### src/rtl/vic_cpu_if_if.sv
// CPU-side VICtor handshake bundle: controller request lines,
// CPU boundary/PC inputs, vector-table read port and redirect.
interface vic_cpu_if_if #(
  parameter int ADDR_W = 32
);
  logic              i_irq_req;
  logic [4:0]        i_irq_num;
  logic              o_in_service;
  logic              i_gie;
  logic              i_boundary;
  logic [ADDR_W-1:0] i_pc;
  logic              o_stall;
  logic              o_mem_req;
  logic [ADDR_W-1:0] o_mem_addr;
  logic              i_mem_ack;
  logic [ADDR_W-1:0] i_mem_rdata;
  logic              o_redirect;
  logic [ADDR_W-1:0] o_redirect_pc;
  logic              i_reti;
  logic [ADDR_W-1:0] o_epc;
  logic [4:0]        o_active_num;
  logic              o_overrun;

  modport slave (
    input  i_irq_req, i_irq_num, i_gie, i_boundary, i_pc,
    input  i_mem_ack, i_mem_rdata, i_reti,
    output o_in_service, o_stall, o_mem_req, o_mem_addr,
    output o_redirect, o_redirect_pc, o_epc, o_active_num,
    output o_overrun
  );

  modport master (
    output i_irq_req, i_irq_num, i_gie, i_boundary, i_pc,
    output i_mem_ack, i_mem_rdata, i_reti,
    input  o_in_service, o_stall, o_mem_req, o_mem_addr,
    input  o_redirect, o_redirect_pc, o_epc, o_active_num,
    input  o_overrun
  );
endinterface

### src/rtl/vic_cpu_if.sv
// VICtor CPU endpoint: latches a vectored request, waits for a
// boundary, fetches the handler address and redirects the CPU.
module vic_cpu_if #(
  parameter int                ADDR_W   = 32,
  parameter logic [ADDR_W-1:0] VEC_BASE = 32'h0000_0080
) (
  input logic         i_clk,
  input logic         i_rst,
  vic_cpu_if_if.slave bus
);

  localparam logic [2:0] IDLE    = 3'd0;
  localparam logic [2:0] PEND    = 3'd1;
  localparam logic [2:0] FETCH   = 3'd2;
  localparam logic [2:0] JUMP    = 3'd3;
  localparam logic [2:0] SERVICE = 3'd4;
  localparam logic [2:0] RETURN  = 3'd5;

  logic [2:0]        state;
  logic              req_s;
  logic              req_q;
  logic [4:0]        num_s;
  logic [4:0]        pend_num;
  logic              req_edge;
  logic [4:0]        take_num;
  logic [ADDR_W-1:0] take_addr;
  logic              busy;

  // Request and number are registered together so the edge
  // always pairs with the number from the first high cycle.
  assign req_edge  = req_s & ~req_q;
  assign take_num  = req_edge ? num_s : pend_num;
  assign take_addr = VEC_BASE
                   + {{(ADDR_W-7){1'b0}}, take_num, 2'b00};
  assign busy      = (state == FETCH) || (state == JUMP)
                   || (state == SERVICE) || (state == RETURN);

  always_ff @(posedge i_clk or posedge i_rst) begin
    if (i_rst) begin
      state             <= IDLE;
      req_s             <= 1'b0;
      req_q             <= 1'b0;
      num_s             <= '0;
      pend_num          <= '0;
      bus.o_in_service  <= 1'b0;
      bus.o_stall       <= 1'b0;
      bus.o_mem_req     <= 1'b0;
      bus.o_mem_addr    <= '0;
      bus.o_redirect    <= 1'b0;
      bus.o_redirect_pc <= '0;
      bus.o_epc         <= '0;
      bus.o_active_num  <= '0;
      bus.o_overrun     <= 1'b0;
    end else begin
      req_s <= bus.i_irq_req;
      req_q <= req_s;
      num_s <= bus.i_irq_num;
      if (req_edge && busy) bus.o_overrun <= 1'b1;
      case (state)
        IDLE: begin
          if (req_edge) begin
            pend_num <= num_s;
            state    <= PEND;
          end
        end
        PEND: begin
          if (req_edge) pend_num <= num_s;
          if (bus.i_boundary && bus.i_gie) begin
            bus.o_epc        <= bus.i_pc;
            bus.o_active_num <= take_num;
            bus.o_in_service <= 1'b1;
            bus.o_stall      <= 1'b1;
            bus.o_mem_req    <= 1'b1;
            bus.o_mem_addr   <= take_addr;
            state            <= FETCH;
          end
        end
        FETCH: begin
          if (bus.i_mem_ack) begin
            bus.o_mem_req     <= 1'b0;
            bus.o_stall       <= 1'b0;
            bus.o_redirect    <= 1'b1;
            bus.o_redirect_pc <=
              {bus.i_mem_rdata[ADDR_W-1:2], 2'b00};
            state             <= JUMP;
          end
        end
        JUMP: begin
          bus.o_redirect <= 1'b0;
          state          <= SERVICE;
        end
        SERVICE: begin
          if (bus.i_reti) begin
            bus.o_redirect    <= 1'b1;
            bus.o_redirect_pc <= bus.o_epc;
            state             <= RETURN;
          end
        end
        RETURN: begin
          bus.o_redirect   <= 1'b0;
          bus.o_in_service <= 1'b0;
          state            <= IDLE;
        end
        default: state <= IDLE;
      endcase
    end
  end

endmodule

### src/flat_wrapper.sv
// flat-port wrapper written by rule: the top's interface ports become plain ports
module vic_cpu_if_flat 
#(
  parameter int                ADDR_W   = 32,
  parameter logic [ADDR_W-1:0] VEC_BASE = 32'h0000_0080
)
  (i_clk, i_rst, bus_i_irq_req, bus_i_irq_num, bus_i_gie, bus_i_boundary, bus_i_pc, bus_i_mem_ack, bus_i_mem_rdata, bus_i_reti, bus_o_in_service, bus_o_stall, bus_o_mem_req, bus_o_mem_addr, bus_o_redirect, bus_o_redirect_pc, bus_o_epc, bus_o_active_num, bus_o_overrun);
  vic_cpu_if_if #(.ADDR_W(ADDR_W)) bus_i ();
  input logic i_clk;
  input logic i_rst;
  input wire logic [$bits(bus_i.i_irq_req)-1:0] bus_i_irq_req;
  input wire logic [$bits(bus_i.i_irq_num)-1:0] bus_i_irq_num;
  input wire logic [$bits(bus_i.i_gie)-1:0] bus_i_gie;
  input wire logic [$bits(bus_i.i_boundary)-1:0] bus_i_boundary;
  input wire logic [$bits(bus_i.i_pc)-1:0] bus_i_pc;
  input wire logic [$bits(bus_i.i_mem_ack)-1:0] bus_i_mem_ack;
  input wire logic [$bits(bus_i.i_mem_rdata)-1:0] bus_i_mem_rdata;
  input wire logic [$bits(bus_i.i_reti)-1:0] bus_i_reti;
  output wire logic [$bits(bus_i.o_in_service)-1:0] bus_o_in_service;
  output wire logic [$bits(bus_i.o_stall)-1:0] bus_o_stall;
  output wire logic [$bits(bus_i.o_mem_req)-1:0] bus_o_mem_req;
  output wire logic [$bits(bus_i.o_mem_addr)-1:0] bus_o_mem_addr;
  output wire logic [$bits(bus_i.o_redirect)-1:0] bus_o_redirect;
  output wire logic [$bits(bus_i.o_redirect_pc)-1:0] bus_o_redirect_pc;
  output wire logic [$bits(bus_i.o_epc)-1:0] bus_o_epc;
  output wire logic [$bits(bus_i.o_active_num)-1:0] bus_o_active_num;
  output wire logic [$bits(bus_i.o_overrun)-1:0] bus_o_overrun;
  assign bus_i.i_irq_req = bus_i_irq_req;
  assign bus_i.i_irq_num = bus_i_irq_num;
  assign bus_i.i_gie = bus_i_gie;
  assign bus_i.i_boundary = bus_i_boundary;
  assign bus_i.i_pc = bus_i_pc;
  assign bus_i.i_mem_ack = bus_i_mem_ack;
  assign bus_i.i_mem_rdata = bus_i_mem_rdata;
  assign bus_i.i_reti = bus_i_reti;
  assign bus_o_in_service = bus_i.o_in_service;
  assign bus_o_stall = bus_i.o_stall;
  assign bus_o_mem_req = bus_i.o_mem_req;
  assign bus_o_mem_addr = bus_i.o_mem_addr;
  assign bus_o_redirect = bus_i.o_redirect;
  assign bus_o_redirect_pc = bus_i.o_redirect_pc;
  assign bus_o_epc = bus_i.o_epc;
  assign bus_o_active_num = bus_i.o_active_num;
  assign bus_o_overrun = bus_i.o_overrun;
  vic_cpu_if #(.ADDR_W(ADDR_W), .VEC_BASE(VEC_BASE)) u_core (.i_clk(i_clk), .i_rst(i_rst), .bus(bus_i));
endmodule
### config.mk
export PLATFORM = asap7
export DESIGN_NAME = vic_cpu_if_flat
export DESIGN_NICKNAME = d
export VERILOG_FILES = /design/src/rtl/vic_cpu_if_if.sv /design/src/rtl/vic_cpu_if.sv /design/src/flat_wrapper.sv
export SDC_FILE = /design/constraint.sdc
export NUM_CORES = 1
export LEC_CHECK = 0
export ABC_AREA = 1
export BUFFER_PORTS_ARGS = -buffer_cell BUFx2_ASAP7_75t_R
export CAP_MARGIN = 20
export CORE_UTILIZATION = 53
export CORNER = BC
export CTS_CLUSTER_SIZE = 10
export DETAILED_ROUTE_END_ITERATION = 6
export HOLD_SLACK_MARGIN = 5.0
export MAX_ROUTING_LAYER = M5
export PLACE_DENSITY = 0.84
export SLEW_MARGIN = 10
export SYNTH_ARGS = -nofsm -noshare
export SYNTH_HDL_FRONTEND = slang
export SYNTH_SLANG_ARGS = --single-unit
export TNS_END_PERCENT = 100
### constraint.sdc
# times in ps, capacitances in fF
create_clock -name i_clk -period 240 [get_ports i_clk]
set_input_delay 12 -clock i_clk [delete_from_list [all_inputs] [get_ports i_clk]]
set_output_delay 12 -clock i_clk [all_outputs]
set_load 2 [all_outputs]
==> qor.log <==
INFO  worst_setup_path r2r_start=u_core.state[2]$_DFFE_PP0P_
INFO  worst_setup_path critical-path-slowest-cell=DFFASRHQNx1_ASAP7_75t_R
INFO  worst_setup_path worst-r2r-setup-slack=9ps
INFO  worst_setup_path setup.worst_path.start_class=flip-flop
INFO  hold_path      whs_endpoint=u_core.num_s[3]$_DFF_PP0_
INFO  final_layout   final_cell_count_no_fill=1042
INFO  timing         fin_worst_skew=4.04ps
INFO  synthesis      ys_seq_area_frac=0.447
INFO  synthesis      synthesis.area=75.5squm
INFO  floorplan      floorplan.initialDensity=0.547
INFO  synthesis      synthAdderAreaFrac=0
INFO  timing         hold_slack=8.24ps
INFO  final_layout   postLayoutCoreUtil=0.774
INFO  timing         finalMaxSlewViolations=0
INFO  floorplan      placeableCoreArea=138squm
INFO  clock_tree     worst_skew_pair_later_pin_latency=50ps
INFO  hold_path      timing.hold.worst_path_depth=5
INFO  clock_tree     cts_tree=done
INFO  clock_tree     post_cts.repair.setup_buffers=0
INFO  synthesis      ys_types=24
INFO  global_route   grt.total_usage=0.162
INFO  global_route   grt_pass1_vias=6316
INFO  worst_setup_path critPathArrivalTime=274ps
INFO  drt            post_dr_vias_cell=6.12
INFO  drt            routedWlPerCell=1.83um
INFO  final_layout   post_route_cells_drive_above_1_share=0.411
INFO  worst_setup_path worst-setup-path-type=flip-flop to flip-flop
INFO  worst_setup_path critical_path_buf_inv_count=2
INFO  floorplan      die_area=194squm
INFO  synthesis      postSynthRegisterBits=89
INFO  floorplan      die_width=13.9um
INFO  hold_path      hold_path.startpoint=bus_i_irq_num[3]
INFO  final_layout   final_nets=1027
INFO  timing         finalWorstPathRequiredPeriod=231ps
INFO  worst_setup_path worst_r2r_path_depth=7
INFO  timing         setup-violations-final=0
INFO  synthesis      synth_xor_xnor_area_share=0.00213
INFO  worst_setup_path critPathRequiredTime=283ps
INFO  timing         timing_worst_slew_pin_value=95.0ps
INFO  synthesis      synth_compound_area_frac=0.225
INFO  clock_tree     worst_setup_hold_path_clk_slew=19ps
INFO  clock_tree     clk_root_buffer_cell=BUFx4_ASAP7_75t_R
INFO  floorplan      row_count=43
INFO  power          cellLeakagePower=51.5nW
INFO  timing         max_freq=4330MHz
INFO  synthesis      syn_inst=531
INFO  global_route   global_route.overflow_total=0
INFO  synthesis      synth.avg_cell_area=0.142squm
INFO  placed_design  place_hpwl=1220um
INFO  power          power_per_unit_of_standard_cell_area=31200nW/um^2
INFO  clock_tree     ctsHtreeMaxLevel=3
INFO  run_status     run_status=finished, final reports clean
INFO  final_layout   flow.area_growth_from_synthesis=41.4%
INFO  timing         rsz0062_at_grt=no
INFO  worst_setup_path timing.critical_path.fanout_max=19
INFO  global_route   grt_pass1_wl=3080um
INFO  worst_setup_path max_stage_delay=66ps
INFO  drt            first_iter_violations=113
INFO  placed_design  dp_cells=839
INFO  placed_design  gp_congestion=0.613
INFO  drt            ant_nets=0
INFO  synthesis      most_frequent_cell_after_synthesis=OAI21x1_ASAP7_75t_R
INFO  power          max-vdd-ir-drop=9.92mV
INFO  drt            drt-total-wl=1910um
INFO  timing         maxSlewHeadroom=0.703
INFO  synthesis      ys.warnings.count=1
INFO  placed_design  portBuffers=153
INFO  clock_tree     cts_max_path_buffers=2
INFO  worst_setup_path setup.worst_path.start=u_core.state[2]$_DFFE_PP0P_
INFO  hold_path      hp-class=input port to flip-flop
INFO  synthesis      synthFlopType=DFFASRHQNx1_ASAP7_75t_R
INFO  timing         finalHoldViolCount=0
INFO  floorplan      top_level_ports=182
INFO  worst_setup_path path_common_cell=NAND2x1_ASAP7_75t_R
INFO  timing         period_share=0.962
INFO  global_route   largest_net_degree_at_the_start_of_global_routing=48
INFO  worst_setup_path timing.rr.end=u_core.bus.o_epc[22]$_DFFE_PP0P_
INFO  drt            firstDrtPassIters=3
INFO  synthesis      synthSimpleGateAreaFrac=0.205
INFO  synthesis      synth-async-reset-ratio=1.00
INFO  clock_tree     cts_made_buffers=9
INFO  final_layout   antennaDiodeCount=0
INFO  flow_run       max_cap_violations=0
INFO  worst_setup_path critical_path.cell_chain=NAND2x1, NOR2x1, AND3x2, BUFx3, NAND2x1, BUFx2, OAI21x1
INFO  floorplan      die_y=13.9um
INFO  clock_tree     clock_sinks=89
INFO  timing         setup_total_negative_slack=0ps
INFO  synthesis      post_synth_top_cells=132 x OAI21x1_ASAP7_75t_R, 89 x DFFASRHQNx1_ASAP7_75t_R, 83 x INVx1_ASAP7_75t_R
INFO  synthesis      synth_top_cells_by_area=DFFASRHQNx1_ASAP7_75t_R 45%, OAI21x1_ASAP7_75t_R 20%, NAND2x1_ASAP7_75t_R 9.2%, NAND3x1_ASAP7_75t_R 7.7%, INVx1_ASAP7_75t_R 4.8%
INFO  synthesis      synth_largest_area_cell=DFFASRHQNx1_ASAP7_75t_R
INFO  worst_setup_path cpLargestDelayFamily=simple AND/OR/NAND/NOR gates
INFO  drt            drc=0
INFO  worst_setup_path setup.worst_path.end_class=flip-flop
INFO  drt            vias=6379
INFO  synthesis      yosysTopAreaCellShare=0.447
INFO  synthesis      synth_comb_area_leader=compound AO/OA/AOI/OAI gates
==> how the worst max path moves through the flow <==
stage                     depth (start not counted)  slack (ps)                                  endpoint
after floorplan                                   8          57  u_core.bus.o_redirect_pc[10]$_DFFE_PP0P_
after global placement                            6          28  u_core.bus.o_redirect_pc[21]$_DFFE_PP0P_
after detailed placement                          6          28  u_core.bus.o_redirect_pc[17]$_DFFE_PP0P_
after CTS                                         7          16          u_core.bus.o_epc[26]$_DFFE_PP0P_
after global routing                              7           1          u_core.bus.o_epc[22]$_DFFE_PP0P_
final                                             7           9          u_core.bus.o_epc[22]$_DFFE_PP0P_
==> cells in the final DEF (no fill, tap or decap), types with 8 or more instances in the layout <==
cell                       n
AO21x1_ASAP7_75t_R         8
BUFx2_ASAP7_75t_R        342
BUFx3_ASAP7_75t_R         14
BUFx4_ASAP7_75t_R          9
DFFASRHQNx1_ASAP7_75t_R   89
INVx1_ASAP7_75t_R         82
NAND2x1_ASAP7_75t_R       79
NAND3x1_ASAP7_75t_R       36
NOR2x1_ASAP7_75t_R        10
OAI21x1_ASAP7_75t_R      132
TIEHIx1_ASAP7_75t_R       89
TIELOx1_ASAP7_75t_R       26
==> report_power, final <==
part           switching, mW  leakage, nW  internal, mW
registers              0.205         10.3         0.898
clock network          0.186         1.76         0.221
logic                   1.11         39.5         0.705
total                   1.50         51.5          1.82
==> stage by stage <==
step	area [sq um]	power [mW]	setup WS [ps]
after floorplan	80.4	2.45	57.1
after global placement	91.0	2.81	28.3
after detailed placement	91.0	2.84	27.6
after CTS	106	3.30	15.8
after global routing	107	3.44	1.27
final	107	3.33	9.10
==> worst min-delay path, delay by kind of cell <==
| kind | cells | cell delay [ps] |
|---|---|---|
| buffers and inverters | 5 | 58 |
==> registers in the layout, summed over array words and instances, names as in the netlist <==
register,flops
u_core.bus.o_epc,32
u_core.bus.o_redirect_pc,32
u_core.num_s,5
u_core.pend_num,5
u_core.bus.o_active_num,4
u_core.state,3
u_core.bus.o_mem_addr,2
u_core.bus.o_in_service,1
u_core.bus.o_overrun,1
u_core.bus.o_redirect,1
u_core.bus.o_stall,1
u_core.req_q,1
u_core.req_s,1
==> final cells by class <==
type | count | area (sq um)
Tie cell | 115 | 5.03
Tap cell | 86 | 2.51
Sequential cell | 89 | 33.7
Inverter | 85 | 3.79
Multi-Input combinational cell | 291 | 32.6
Fill cell | 628 | 31.2
Clock buffer | 16 | 2.11
Timing Repair Buffer | 360 | 26.9
==> layer usage <==
metal,global-route usage,routed length [um]
M7,-,0
M6,-,0
M5,0.0490,105
M4,0.0353,198
M3,0.277,1040
M2,0.241,569
==> cells by family (layout without fill, tap and decap cells) <==
| kind of cell | Yosys count | count (layout) |
|---|---|---|
| xor gates and xnor gates | 1 | 1 |
| other | 2 | 115 |
| AOI/OAI and AO/OA | 147 | 147 |
| buffers and inverters | 149 | 461 |
| DFF | 89 | 89 |
| and+or+nand+nor | 143 | 143 |
==> repair_timing <==
item | 4_1_cts | 5_1_grt
hold buffers | 173 | 14
endpoints found under the hold margin | 90 | 7
resized for setup | 0 | 0
Note: power is estimated with default switching activity, not from simulation.
